===== src/rtl/f4_pool_reader_pkg.sv =====
// -----------------------------------------------------------------------------
// f4_pool_reader_pkg
//   Shared constants for the LeNet f4 -> s4 pooling stage: f4 map geometry,
//   channel packing, pooled map size, address widths and the pooling FSM
//   state encoding. Also provides the f4 row/col -> word address helper.
// -----------------------------------------------------------------------------
package f4_pool_reader_pkg;

    localparam int F4_MAP_DIM = 10;               // f4 map is F4_MAP_DIM x F4_MAP_DIM
    localparam int F4_CH      = 16;               // channels per f4 word
    localparam int F4_DW      = 16;               // bits per signed channel sample
    localparam int S4_DIM     = F4_MAP_DIM / 2;   // pooled map side (2x2, stride 2)
    localparam int F4_AW      = 7;                // f4 word address width (0..99)
    localparam int S4_AW      = 5;                // pooled word address width (0..24)

    typedef enum logic [2:0] {
        ST_IDLE  = 3'd0,
        ST_READ  = 3'd1,   // four f4 reads of one window
        ST_DRAIN = 3'd2,   // last read data folded into the accumulator
        ST_OUT   = 3'd3,   // pooled word offered to the consumer
        ST_DONE  = 3'd4    // one-cycle done pulse
    } pool_state_t;

    // Row-major f4 word address.
    function automatic logic [F4_AW-1:0] f4_addr(input int map_dim, input int row,
                                                 input int col);
        return F4_AW'(row * map_dim + col);
    endfunction

endpackage


===== src/rtl/f4_pool_reader_if.sv =====
// -----------------------------------------------------------------------------
// f4_pool_reader_if
//   Bundles the f4 buffer read port and the s4 pooled-word output stream.
//   master : the pooling reader (drives reads and the output stream)
//   slave  : the f4 buffer / s4 consumer side
//   f4_ren, f4_raddr -> read request; f4_rdata valid the cycle after f4_ren
//   s4_valid/s4_ready handshake carrying s4_wdata at s4_waddr
// -----------------------------------------------------------------------------
interface f4_pool_reader_if
    import f4_pool_reader_pkg::*;
#(
    parameter int WORD_W = F4_CH * F4_DW
);
    logic              f4_ren;
    logic [F4_AW-1:0]  f4_raddr;
    logic [WORD_W-1:0] f4_rdata;
    logic              s4_valid;
    logic              s4_ready;
    logic [WORD_W-1:0] s4_wdata;
    logic [S4_AW-1:0]  s4_waddr;

    modport master (
        output f4_ren, f4_raddr,
        input  f4_rdata,
        output s4_valid,
        input  s4_ready,
        output s4_wdata, s4_waddr
    );

    modport slave (
        input  f4_ren, f4_raddr,
        output f4_rdata,
        input  s4_valid,
        output s4_ready,
        input  s4_wdata, s4_waddr
    );
endinterface


===== src/rtl/f4_pool_reader_pool_cmp.sv =====
// -----------------------------------------------------------------------------
// pool_cmp
//   One channel of the running max. Combinational.
//   first  : sample is the first of its window, take it unconditionally
//   acc    : current running max (signed)
//   sample : new f4 channel sample (signed)
//   y      : updated running max
// -----------------------------------------------------------------------------
module pool_cmp #(
    parameter int DW = 16
) (
    input  logic                 first,
    input  logic signed [DW-1:0] acc,
    input  logic signed [DW-1:0] sample,
    output logic signed [DW-1:0] y
);
    // Strictly greater: on ties the earlier sample is kept.
    assign y = (first || (sample > acc)) ? sample : acc;
endmodule


===== src/rtl/f4_pool_reader.sv =====
// -----------------------------------------------------------------------------
// f4_pool_reader
//   Reads the completed f4 feature map window by window and emits the 2x2
//   stride-2 per-channel signed max as s4 words.
//   clk   : rising-edge clock
//   rst   : synchronous active-high reset
//   start : one-cycle pulse, f4 buffer is complete
//   busy  : pooling in progress
//   done  : one-cycle pulse after the last pooled word is accepted
//   bus   : f4 read port and s4 output stream (master side)
// -----------------------------------------------------------------------------
module f4_pool_reader
    import f4_pool_reader_pkg::*;
#(
    parameter int MAP_DIM = F4_MAP_DIM,
    parameter int CH      = F4_CH,
    parameter int DW      = F4_DW
) (
    input  logic             clk,
    input  logic             rst,
    input  logic             start,
    output logic             busy,
    output logic             done,
    f4_pool_reader_if.master bus
);

    pool_state_t        state;
    logic [2:0]         pr, pc;          // current window
    logic [2:0]         pr_nxt, pc_nxt;  // following window in row-major order
    logic [1:0]         sub;             // read index within window: {dr, dc}
    logic [1:0]         sub_nxt;
    logic               rd_vld;          // f4_rdata carries a sample this cycle
    logic               rd_first;        // ... and it is the first of its window
    logic               last_window;
    logic [CH*DW-1:0]   acc;
    logic [CH*DW-1:0]   acc_next;
    logic [F4_AW-1:0]   raddr_sub_nxt;
    logic [F4_AW-1:0]   raddr_win_nxt;

    // Per-channel compare-and-select on the returning read data.
    for (genvar k = 0; k < CH; k++) begin : g_cmp
        pool_cmp #(.DW(DW)) u_cmp (
            .first  (rd_first),
            .acc    (acc[k*DW +: DW]),
            .sample (bus.f4_rdata[k*DW +: DW]),
            .y      (acc_next[k*DW +: DW])
        );
    end

    // NOTE: every variable gets a default before any branch, so no latch is inferred.
    always_comb begin
        pc_nxt = pc + 3'd1;
        pr_nxt = pr;
        if (pc == 3'(S4_DIM - 1)) begin
            pc_nxt = '0;
            pr_nxt = pr + 3'd1;
        end
    end

    assign last_window   = (pr == 3'(S4_DIM - 1)) && (pc == 3'(S4_DIM - 1));
    assign sub_nxt       = sub + 2'd1;
    assign raddr_sub_nxt = f4_addr(MAP_DIM, 2 * int'(pr) + int'(sub_nxt[1]),
                                   2 * int'(pc) + int'(sub_nxt[0]));
    assign raddr_win_nxt = f4_addr(MAP_DIM, 2 * int'(pr_nxt), 2 * int'(pc_nxt));

    // NOTE: all state uses non-blocking assignments so every register samples
    // pre-edge values, independent of statement order.
    always_ff @(posedge clk) begin
        if (rst) begin
            // NOTE: the accumulator is an ordinary register bank, not a RAM,
            // so clearing it on reset costs nothing and keeps s4_wdata defined.
            state        <= ST_IDLE;
            pr           <= '0;
            pc           <= '0;
            sub          <= '0;
            rd_vld       <= 1'b0;
            rd_first     <= 1'b0;
            acc          <= '0;
            busy         <= 1'b0;
            done         <= 1'b0;
            bus.f4_ren   <= 1'b0;
            bus.f4_raddr <= '0;
            bus.s4_valid <= 1'b0;
            bus.s4_wdata <= '0;
            bus.s4_waddr <= '0;
        end else begin
            // Read data returns one cycle after the request.
            rd_vld   <= (state == ST_READ);
            rd_first <= (state == ST_READ) && (sub == 2'd0);
            if (rd_vld) begin
                acc <= acc_next;
            end

            case (state)
                ST_IDLE: begin
                    if (start) begin
                        state        <= ST_READ;
                        busy         <= 1'b1;
                        pr           <= '0;
                        pc           <= '0;
                        sub          <= '0;
                        bus.f4_ren   <= 1'b1;
                        bus.f4_raddr <= f4_addr(MAP_DIM, 0, 0);
                    end
                end

                ST_READ: begin
                    if (sub == 2'd3) begin
                        state        <= ST_DRAIN;
                        sub          <= '0;
                        bus.f4_ren   <= 1'b0;
                        bus.f4_raddr <= '0;
                    end else begin
                        sub          <= sub_nxt;
                        bus.f4_raddr <= raddr_sub_nxt;
                    end
                end

                ST_DRAIN: begin
                    // acc_next already includes the fourth sample here.
                    state        <= ST_OUT;
                    bus.s4_valid <= 1'b1;
                    bus.s4_wdata <= acc_next;
                    bus.s4_waddr <= S4_AW'(int'(pr) * S4_DIM + int'(pc));
                end

                ST_OUT: begin
                    if (bus.s4_ready) begin
                        bus.s4_valid <= 1'b0;
                        if (last_window) begin
                            state <= ST_DONE;
                            done  <= 1'b1;
                            busy  <= 1'b0;
                        end else begin
                            state        <= ST_READ;
                            pr           <= pr_nxt;
                            pc           <= pc_nxt;
                            bus.f4_ren   <= 1'b1;
                            bus.f4_raddr <= raddr_win_nxt;
                        end
                    end
                end

                ST_DONE: begin
                    state <= ST_IDLE;
                    done  <= 1'b0;
                    pr    <= '0;
                    pc    <= '0;
                end

                default: state <= ST_IDLE;
            endcase
        end
    end

endmodule


===== src/flat_wrapper.sv =====
// flat-port wrapper written by rule: the top's interface ports become plain ports
module f4_pool_reader_flat import f4_pool_reader_pkg::*;
#(
    parameter int MAP_DIM = F4_MAP_DIM,
    parameter int CH      = F4_CH,
    parameter int DW      = F4_DW
)
  (clk, rst, start, busy, done, bus_f4_ren, bus_f4_raddr, bus_f4_rdata, bus_s4_valid, bus_s4_ready, bus_s4_wdata, bus_s4_waddr);
  f4_pool_reader_if bus_i ();
  input  logic clk;
  input  logic rst;
  input  logic start;
  output logic busy;
  output logic done;
  output wire logic [$bits(bus_i.f4_ren)-1:0] bus_f4_ren;
  output wire logic [$bits(bus_i.f4_raddr)-1:0] bus_f4_raddr;
  input wire logic [$bits(bus_i.f4_rdata)-1:0] bus_f4_rdata;
  output wire logic [$bits(bus_i.s4_valid)-1:0] bus_s4_valid;
  input wire logic [$bits(bus_i.s4_ready)-1:0] bus_s4_ready;
  output wire logic [$bits(bus_i.s4_wdata)-1:0] bus_s4_wdata;
  output wire logic [$bits(bus_i.s4_waddr)-1:0] bus_s4_waddr;
  assign bus_f4_ren = bus_i.f4_ren;
  assign bus_f4_raddr = bus_i.f4_raddr;
  assign bus_i.f4_rdata = bus_f4_rdata;
  assign bus_s4_valid = bus_i.s4_valid;
  assign bus_i.s4_ready = bus_s4_ready;
  assign bus_s4_wdata = bus_i.s4_wdata;
  assign bus_s4_waddr = bus_i.s4_waddr;
  f4_pool_reader #(.MAP_DIM(MAP_DIM), .CH(CH), .DW(DW)) u_core (.clk(clk), .rst(rst), .start(start), .busy(busy), .done(done), .bus(bus_i));
endmodule

===== config.mk =====
export PLATFORM = asap7
export DESIGN_NAME = f4_pool_reader_flat
export DESIGN_NICKNAME = d
export VERILOG_FILES = /design/src/rtl/f4_pool_reader_pkg.sv /design/src/rtl/f4_pool_reader_if.sv /design/src/rtl/f4_pool_reader_pool_cmp.sv /design/src/rtl/f4_pool_reader.sv /design/src/flat_wrapper.sv
export SDC_FILE = /design/constraint.sdc
export NUM_CORES = 1
export LEC_CHECK = 0
export BUFFER_PORTS_ARGS = -buffer_cell BUFx4_ASAP7_75t_R
export CORE_MARGIN = 1
export CORE_UTILIZATION = 30
export CORNER = WC
export CTS_BUF_LIST = BUFx2_ASAP7_75t_R BUFx4_ASAP7_75t_R BUFx8_ASAP7_75t_R
export CTS_CLUSTER_DIAMETER = 5
export DETAILED_ROUTE_END_ITERATION = 8
export GPL_TIMING_DRIVEN = 0
export PLACE_DENSITY_LB_ADDON = 0.05
export SYNTH_ARGS = -nofsm -noshare
export SYNTH_HDL_FRONTEND = slang
export SYNTH_SLANG_ARGS = --single-unit

===== constraint.sdc =====
# times in ps, capacitances in fF
create_clock -name clk -period 565 [get_ports clk]
set_input_delay 113 -clock clk [delete_from_list [all_inputs] [get_ports clk]]
set_output_delay 113 -clock clk [all_outputs]
set_load 2 [all_outputs]

==> qor.csv, run 1 <==
metric,value,unit
global-route usage over all layers,0.106,
Worst Hold Class,input port to flop,
CTS Root Cell,BUFx8,
DRC Markers,0,
Ys Warns,1,
Worst R2R Start,u_core.acc[93]$_SDFFE_PP0P_,
fin worst setup slack,-4.08,ps
post-layout util,0.370,
failing checks,setup timing,
Site Rows,151,
DRT antenna net count,0,
P_leak,8630,nW
core area,1670,um2
minimum clock period,569,ps
CP startpoint,u_core.acc[93]$_SDFFE_PP0P_,
nature of the critical path startpoint,flop,
# IOs,532,
fillers,8568,
number of global-route vias before repair,37232,
total wire length,16800,um
worst skew pair latency,153,ps
synth unique cells,43,
top cell type's share of synthesized area,0.312,
combinational share of power,0.307,
starting density of the core,0.303,
gpl congestion,0.575,
largest net degree at the start of global routing,18,
switching share of power,0.306,
worst r2r path cells,9,
Netlist Area Pre-Place,506,um2
Pint,2.42,mW
power share of the sequential group,0.328,
WL M2,7010,um
P per Cell Area,5650,nW/um2
Critical Path Fanout Max,6,
GRT Residual Overflow,0,
Most used DFF post-synth,DFFHQNx1,
hold slack,26.7,ps
Fin. Hold Viols,0,
HPWL after detailed placement,12700,um
Final Cell Area,619,um2
Slew @ Worst Pin,229,ps
DR vias,40387,
Max VDD drop,1.74,mV
"Cell Area, Placed",572,um2
die area,1860,um2
Antenna diodes,0,
Nets,5199,
dominant cells by area after synthesis,"DFFHQNx1, OA21x2, XOR2x2, INVx1, BUFx2",
cell taking the most area after synthesis,DFFHQNx1,
Port Buffers,530,
wire length on M4,1190,um
share of layout cells above drive strength 1,0.460,
Hold Crit Start,bus_s4_ready,
clk sinks,541,
relative slew slack,0.285,
ys async rst share,0,
setup_tns,-10.8,ps
TritonCTS clock tree,done,
clock group share of total power,0.365,
syn nets,4421,
"Reg clk slew, reported paths",19,ps
required time worst endpoint,689,ps
via/cell ratio,7.45,
final worst-path cycle share,1.01,
CTS max path bufs,3,
mean post-synth cell area,0.122,um2
CP arrival,693,ps
CP Capture Type,flop,
die height,43.1,um
DR iter-0 viols,593,
CP Class,flop to flop,
Layout Area Growth over Synthesis,22.2,%
Max Slew Vio Count,0,
Syn Inst Count,4156,
Max-Cap Viols,0,
wire per inst,3.10,um
Seq cells post-synth,541,
sequential area share after synthesis,0.312,
First-pass DRT Iterations,5,
final setup vio count,7,
FF-to-FF setup slack,-4,ps
Critical R2R Capture,u_core.bus.s4_wdata[95]$_SDFFE_PP0P_,
CP endpoint,u_core.bus.s4_wdata[95]$_SDFFE_PP0P_,
status,"complete, but fails checks",
first-pass GRT wire length,23700,um
RSZ-0062 raised after global routing,true,
CTS buffer count,134,
Fmax,1760,MHz
htree depth,4,
die span in x,43.1,um
Max Clock Skew,13.5,ps
DR WL M3,7840,um
net switching power,1.07,mW
==> cell type report <==
| type | instances | area [um2] | share of cell area |
|---|---|---|---|
| sequential | 541 | 158 | 0.255 |
| timing repair buffer | 659 | 64.2 | 0.104 |
| multi-input combinational | 2656 | 296 | 0.478 |
| buffer | 348 | 29.0 | 0.0469 |
| clock inverter | 60 | 4.75 | 0.00768 |
| clock buffer | 184 | 29.9 | 0.0484 |
| inverter | 594 | 26.1 | 0.0422 |
| tap | 378 | 11.0 | 0.0178 |
==> placed cells by master (no fill, tap or decap), types with 9 or more instances in the layout <==
| master | count |
|---|---|
| INVx1 | 590 |
| DFFHQNx1 | 540 |
| BUFx4 | 531 |
| BUFx2 | 394 |
| OA21x2 | 347 |
| NAND2x1 | 245 |
| OR2x2 | 214 |
| OR4x1 | 190 |
| XOR2x2 | 183 |
| OAI21x1 | 181 |
| NOR2x1 | 170 |
| AO21x1 | 169 |
| BUFx8 | 162 |
| OA211x2 | 127 |
| AND3x1 | 119 |
| AOI221x1 | 117 |
| OR3x1 | 99 |
| AND2x2 | 81 |
| AND4x1 | 66 |
| BUFx3 | 57 |
| AND5x1 | 43 |
| MAJx2 | 42 |
| AO22x1 | 39 |
| XNOR2x2 | 37 |
| NAND3x1 | 36 |
| AOI21x1 | 28 |
| INVx3 | 24 |
| AOI211x1 | 23 |
| AO221x1 | 22 |
| BUFx6f | 21 |
| INVx2 | 20 |
| BUFx4f | 20 |
| OAI22x1 | 20 |
| INVx4 | 14 |
| AOI22x1 | 10 |
| NOR2x2 | 9 |
==> state kept, by name (all words and copies together) (netlist names), 2 cells and up <==
name	cells
u_core.bus.s4_waddr	5
u_core.state	3
u_core.bus.f4_raddr	7
u_core.pc	3
u_core.bus.s4_wdata	256
u_core.sub	2
u_core.pr	3
u_core.acc	256
==> power by group through the flow <==
stage,Clock [mW],Combinational (mW),Sequential (mW)
after floorplan,0,0.708,1.17
after global placement,0,1.05,1.18
after detailed placement,0,1.05,1.18
after CTS,1.29,1.07,1.15
after global routing,1.34,1.13,1.15
final,1.28,1.07,1.15
==> how the worst min path moves through the flow <==
stage                                                       end  slack, ps  cells past startpoint
final                          u_core.bus.s4_valid$_SDFFE_PP0P_         27                      3
after detailed placement   u_core.bus.s4_wdata[61]$_SDFFE_PP0P_         88                      1
after CTS                      u_core.bus.s4_valid$_SDFFE_PP0P_          9                      3
after global routing           u_core.bus.s4_valid$_SDFFE_PP0P_          9                      3
after global placement    u_core.bus.s4_wdata[220]$_SDFFE_PP0P_         90                      1
after floorplan           u_core.bus.s4_wdata[112]$_SDFFE_PP0P_         86                      1
==> per-layer routing <==
layer,GRT usage,part of all wire
M2,0.242,0.42
M3,0.208,0.47
M4,0.0346,0.071
M5,0.0325,0.045
M6,0,0.000060
M7,0,0
==> synthesized netlist by cell type (all sizes together), types with 36 or more instances <==
cell type,instances
AO22,42
AOI221,117
XOR2,183
OA211,127
AND3,119
OAI21,181
NAND3,36
OR2,214
MAJ,42
AND4,67
NAND2,248
AND2,82
OR3,99
BUF,366
AO21,170
XNOR2,37
NOR2,179
OR4,190
AND5,43
INV,594
OA21,347
DFFHQN,541
==> cell families after synthesis <==
logic type                 synth area share
and+or+nand+nor                       0.237
AOI/OAI and AO/OA                     0.263
buffers and inverters                 0.106
DFF                                   0.312
xor gates and xnor gates             0.0697
adders and majority gates            0.0129
==> repair_timing <==
| action | 4_1_cts | 5_1_grt |
|---|---|---|
| hold buffers | 0 | 0 |
| setup endpoints to repair | 471 | 372 |
| resized for setup | 101 | 70 |
| gates cloned | 2 | 1 |
| setup buffers | 70 | 57 |
| pin swaps | 24 | 34 |
==> stage by stage <==
step / total power, mW / worst slack (ps) / cells
CTS: 3.51 / -5.16 / 5363
finish: 3.50 / -4.08 / 5420
detailed placement: 2.23 / -141 / 5064
global placement: 2.23 / -138 / 5064
global route: 3.63 / -13.1 / 5420
floorplan: 1.87 / -35.8 / 4156
==> worst max-delay path, cell delays in order (launching register included) <==
cell and delay (ps):
DFFHQNx1 83, XNOR2x2 62, OR5x1 85, OR5x1 76
AO221x1 60, AOI22x1 31, BUFx3 42, BUFx3 37
OR3x1 28, AND3x1 38
(Power assumes the default switching activity.)
==> inputs of run 2 (changes only) <==
CORE_ASPECT_RATIO = 1.2   (was not set)
REMOVE_ABC_BUFFERS = 1   (was not set)
==> run 2 against run 1 <==
The run still ends with setup timing unresolved. Critical path depth grew 1. Wire length shrank 14%. Via count shrank 5.1%. Critical endpoint is now u_core.acc[97]$_SDFFE_PP0P_.
==> qor.csv, run 2 (synthesized netlist as in run 1, its figures left out) <==
metric,value,unit,change
"commonest non-fill, non-tap cell in the layout",INVx1,,unchanged
Max-Cap Viols,0,,unchanged
worst skew pair latency,148,ps,was 153 ps
Port Buffers,531,,was 530
Antenna diodes,0,,unchanged
Nets,5004,,was 5199
die area,1860,um2,about the same
number of global-route vias before repair,35959,,was 37232
final worst-path cycle share,1.02,,was 1.01
wire per inst,2.76,um,was 3.10 um
Worst Hold Class,input port to flop,,unchanged
fillers,8375,,was 8568
Worst path slowest cell,BUFx24,,was OR5x1
post-layout util,0.370,,about the same
die span in x,39.5,um,was 43.1 um
"Reg clk slew, reported paths",19,ps,about the same
CP arrival,692,ps,was 693 ps
clk sinks,541,,unchanged
nature of the critical path startpoint,input port,,was flop
TritonCTS clock tree,done,,unchanged
Layout Area Growth over Synthesis,22.9,%,was 22.2%
Max Clock Skew,11.5,ps,was 13.5 ps
htree depth,4,,unchanged
die height,47.0,um,was 43.1 um
global-route usage over all layers,0.0912,,was 0.106
HPWL after detailed placement,10400,um,was 12700 um
DRC Markers,0,,unchanged
GRT Residual Overflow,0,,unchanged
Power Total,3.46,mW,was 3.50 mW
starting density of the core,0.301,,was 0.303
# IOs,532,,unchanged
minimum clock period,575,ps,was 569 ps
failing checks,setup timing,,unchanged
core area,1680,um2,was 1670 um2
DR iter-0 viols,624,,was 593
fin worst setup slack,-10.5,ps,was -4.08 ps
Fmax,1740,MHz,was 1760 MHz
FF-to-FF setup slack,-0.5,ps,was -4 ps
Max Slew Vio Count,0,,unchanged
First-pass DRT Iterations,4,,was 5
Max VDD drop,2.21,mV,was 1.74 mV
Critical Path Fanout Max,86,,was 6
via/cell ratio,7.31,,was 7.45
DP Cell Count,4890,,was 5064
"Buf+Inv Stages, Crit Path",7,,was 2
first-pass GRT wire length,21200,um,was 23700 um
final setup vio count,14,,was 7
RSZ-0062 raised after global routing,true,,unchanged
"commonest non-fill, non-tap cells in the layout","INVx1, DFFHQNx1, BUFx4",,unchanged
CTS max path bufs,3,,unchanged
largest net degree at the start of global routing,100,,was 18
Site Rows,166,,was 151
Slew @ Worst Pin,258,ps,was 229 ps
biggest regs,"u_core.acc: 256 flops, u_core.bus.s4_wdata: 256 flops, u_core.bus.f4_raddr: 7 flops",,unchanged
DRT antenna net count,0,,unchanged
Worst path max stage delay,95,ps,was 85 ps
crit path cell chain,BUFx2 > BUFx12 > BUFx24 > BUFx24 > CKINVDCx8 > BUFx16f > BUFx16f > AND2x2 > OA211x2 > AO21x1,,was XNOR2x2 > OR5x1 > OR5x1 > AO221x1 > AOI22x1 > BUFx3 > BUFx3 > OR3x1 > AND3x1
DR vias,38346,,was 40387
gpl congestion,0.543,,was 0.575
CTS buffer count,130,,was 134
CTS Root Cell,BUFx8,,unchanged
Top delay family on crit path,buffers and inverters,,was simple AND/OR/NAND/NOR gates
relative slew slack,0.193,,was 0.285
status,"complete, but fails checks",,unchanged
total wire length,14500,um,was 16800 um
CP Capture Type,flop,,unchanged
P per Cell Area,5560,nW/um2,was 5650 nW/um2
share of layout cells above drive strength 1,0.441,,was 0.460
P_leak,8950,nW,was 8630 nW
CP Class,input port to flop,,was flop to flop
Layout Cells excl Fill,5249,,was 5420
required time worst endpoint,681,ps,was 689 ps
Fin. Hold Viols,0,,unchanged
==> run 2: cell types whose count changed in the layout (fill, tap and decap cells not counted), sizes merged <==
cell / before / now
BUF: 1191 / 990
INV: 653 / 640
OA22: 4 / 7
AO221: 26 / 27
OA21: 347 / 348
==> run 2: stage by stage <==
stage | instance area [um2] | setup slack, ps | hold slack [ps] | TNS, ps
6_report | 622 | -10.5 | 22.5 | -63.7
2_1_floorplan | 479 | -1527 | 84.8 | -673827
3_5_place_dp | 576 | -189 | 87.8 | -37606
4_1_cts | 617 | -5.49 | 1.67 | -47.0
5_1_grt | 622 | -16.0 | 0.949 | -497
3_3_place_gp | 545 | -2790 | 89.3 | -1244990
==> run 2: timing repair <==
item / CTS / global route
setup buffers: 78 / 45
gates cloned: 6 / 5
setup endpoints to repair: 371 / 270
endpoints found under the hold margin: 1 / 0
resized for setup: 36 / 19
hold buffers: 1 / 0
pin swaps: 25 / 28
==> run 2: path summary, 6_finish.rpt <==
kind	start	endpoint	cells after the start
setup reg to reg	u_core.acc[91]$_SDFFE_PP0P_	u_core.acc[84]$_SDFFE_PP0P_	10
setup / recovery	rst	u_core.acc[97]$_SDFFE_PP0P_	10
hold reg to reg	u_core.bus.s4_wdata[120]$_SDFFE_PP0P_	u_core.bus.s4_wdata[120]$_SDFFE_PP0P_	1
hold / removal	bus_s4_ready	u_core.bus.s4_valid$_SDFFE_PP0P_	3
==> run 2: area by class of cell <==
| cell class | instances | area (um2) | area share |
|---|---|---|---|
| clock buffer | 179 | 29.2 | 0.0469 |
| clock inverter | 47 | 3.31 | 0.00532 |
| inverter | 594 | 26.4 | 0.0425 |
| multi-input combinational | 2661 | 298 | 0.478 |
| sequential | 541 | 158 | 0.254 |
| tap | 416 | 12.1 | 0.0195 |
| timing repair buffer | 811 | 95.7 | 0.154 |
==> run 2: per-layer routing <==
| layer | global-route usage | routed length [um] | part of all wire |
|---|---|---|---|
| M6 | 0 | 0 | 0 |
| M5 | 0.0263 | 586 | 0.040 |
| M2 | 0.211 | 6160 | 0.42 |
| M7 | 0 | 0 | 0 |
| M4 | 0.0480 | 1450 | 0.10 |
| M3 | 0.164 | 6310 | 0.43 |
==> run 2: worst min-delay path, cell delays in order <==
cell	delay, ps
BUFx4	31
AO21x1	29
AOI21x1	13
==> run 2: power breakdown <==
part / leakage [nW] / internal (mW) / switching [mW]
Clock: 588 / 0.786 / 0.432
Combinational: 6950 / 0.566 / 0.521
Sequential: 1410 / 1.08 / 0.0645
Total: 8950 / 2.44 / 1.02
==> inputs of run 3 (changes only) <==
REMOVE_ABC_BUFFERS = not set   (was 1)
==> run 3 against run 2 <==
Register-to-register slack gained 7 ps. Global-route usage is 1.5 points higher. Flip-flop and latch count did not move. Combinational power is essentially flat. The flow now finishes without violations.
==> qor.csv, run 3 (synthesized netlist as in run 1, its figures left out) <==
metric,value,unit,change
total wire length,16900,um,was 14500 um
htree depth,3,,was 4
Layout Cells excl Fill,5438,,was 5249
minimum clock period,558,ps,was 575 ps
hold depth,3,,unchanged
final worst-path cycle share,0.988,,was 1.02
DRC Markers,0,,unchanged
wire per inst,3.11,um,was 2.76 um
"commonest non-fill, non-tap cell in the layout",INVx1,,unchanged
final setup vio count,0,,was 14
Max Clock Skew,12.1,ps,was 11.5 ps
Layout Area Growth over Synthesis,21.4,%,was 22.9%
largest net degree at the start of global routing,18,,was 100
Nets,5185,,was 5004
Site Rows,166,,unchanged
relative slew slack,0.328,,was 0.193
P per Cell Area,5420,nW/um2,was 5560 nW/um2
CP arrival,695,ps,was 692 ps
biggest regs,"u_core.acc: 256 flops, u_core.bus.s4_wdata: 256 flops, u_core.bus.f4_raddr: 7 flops",,unchanged
die height,47.0,um,unchanged
Max VDD drop,2.46,mV,was 2.21 mV
"Reg clk slew, reported paths",20,ps,was 19 ps
post-layout util,0.366,,was 0.370
RSZ-0062 raised after global routing,true,,unchanged
number of global-route vias before repair,37105,,was 35959
Fmax,1790,MHz,was 1740 MHz
CTS Root Cell,BUFx8,,unchanged
required time worst endpoint,701,ps,was 681 ps
# IOs,532,,unchanged
die span in x,39.5,um,unchanged
CTS max path bufs,3,,unchanged
gpl congestion,0.572,,was 0.543
fillers,8739,,was 8375
core area,1680,um2,unchanged
"commonest non-fill, non-tap cells in the layout","INVx1, DFFHQNx1, BUFx4",,unchanged
setup_tns,0,ps,was -63.7 ps
DRT antenna net count,0,,unchanged
nature of the critical path startpoint,flop,,was input port
hold slack,22.3,ps,was 22.5 ps
area occupied by registers,158,um2,about the same
Critical Path Fanout Max,7,,was 86
CP Capture Type,flop,,unchanged
CTS buffer count,116,,was 130
worst skew pair latency,151,ps,was 148 ps
DR vias,39854,,was 38346
status,"complete, no violations",,"was complete, but fails checks"
Max Slew Vio Count,0,,unchanged
die area,1860,um2,unchanged
DP Cell Count,5102,,was 4890
Worst Hold Class,input port to flop,,unchanged
global-route usage over all layers,0.106,,was 0.0912
Port Buffers,530,,was 531
Max-Cap Viols,0,,unchanged
multi-input logic area,296,um2,was 298 um2
first-pass GRT wire length,23900,um,was 21200 um
starting density of the core,0.301,,unchanged
GRT Residual Overflow,0,,unchanged
P_leak,8520,nW,was 8950 nW
TritonCTS clock tree,done,,unchanged
DR iter-0 viols,547,,was 624
HPWL after detailed placement,12800,um,was 10400 um
clk sinks,541,,unchanged
First-pass DRT Iterations,4,,unchanged
CP Class,flop to flop,,was input port to flop
via/cell ratio,7.33,,was 7.31
share of layout cells above drive strength 1,0.458,,was 0.441
worst r2r path cells,11,,was 10
Antenna diodes,0,,unchanged
Fin. Hold Viols,0,,unchanged
Slew @ Worst Pin,215,ps,was 258 ps
run 3: worst paths after layout:
path / slack (ps) / to / startpoint
worst max-delay path: 7 / u_core.bus.f4_raddr[6]$_SDFFE_PP0P_ / u_core.pc[0]$_SDFFE_PP0P_
worst min-delay path: 22 / u_core.bus.s4_valid$_SDFFE_PP0P_ / bus_s4_ready
worst max register to register: 7 / u_core.bus.f4_raddr[6]$_SDFFE_PP0P_ / u_core.pc[0]$_SDFFE_PP0P_
worst min register to register: 90 / u_core.bus.s4_wdata[114]$_SDFFE_PP0P_ / u_core.bus.s4_wdata[114]$_SDFFE_PP0P_
run 3: final cells by class:
type | count | share of cell area
multi-input cells | 2655 | 0.481
flip-flops and latches | 541 | 0.257
repair buffers | 668 | 0.106
plain buffers | 344 | 0.0461
inverters | 594 | 0.0424
clock buffers | 141 | 0.0378
well taps | 416 | 0.0197
clock inverters | 79 | 0.0103
run 3: power by group:
part	total (mW)	internal [mW]	switching [mW]
Combinational	1.07	0.517	0.551
Sequential	1.14	1.08	0.0615
Clock	1.12	0.655	0.461
Total	3.34	2.25	1.07
run 3: worst max-delay path, cell delays in order, from the launching register on:
cell and delay, ps:
DFFHQNx1 80, BUFx6f 35, AND2x4 34, AND3x1 39, XNOR2x2 61, FAx1 42, INVx1 27, OR4x1 63
AO21x1 43, AO32x1 47, AO221x1 50, AND3x1 28
run 3: what timing repair did:
| action | 4_1_cts | 5_1_grt |
|---|---|---|
| pin swaps | 19 | 31 |
| setup buffers | 93 | 43 |
| gates resized for setup | 119 | 49 |
| setup endpoints to repair | 487 | 344 |
| cloned | 0 | 2 |
| hold buffers | 0 | 0 |
run 3: metal layers:
layer	routed length (um)	share of wire	GRT usage	vias to the layer above
M7	0	0	0	-
M6	0	0	0	0
M5	379	0.022	0.0199	4
M4	1760	0.10	0.0521	394
M3	7820	0.46	0.207	1670
M2	6950	0.41	0.240	22067
M1	-	-	-	15719
run 3: per-stage QoR:
step / setup slack [ps] / cell area [um2] / total power, mW
final: 6.58 / 615 / 3.34
after global placement: -177 / 573 / 2.23
after detailed placement: -182 / 573 / 2.23
after CTS: -18.7 / 610 / 3.36
after global routing: -12.5 / 615 / 3.46
after floorplan: -35.8 / 507 / 1.87
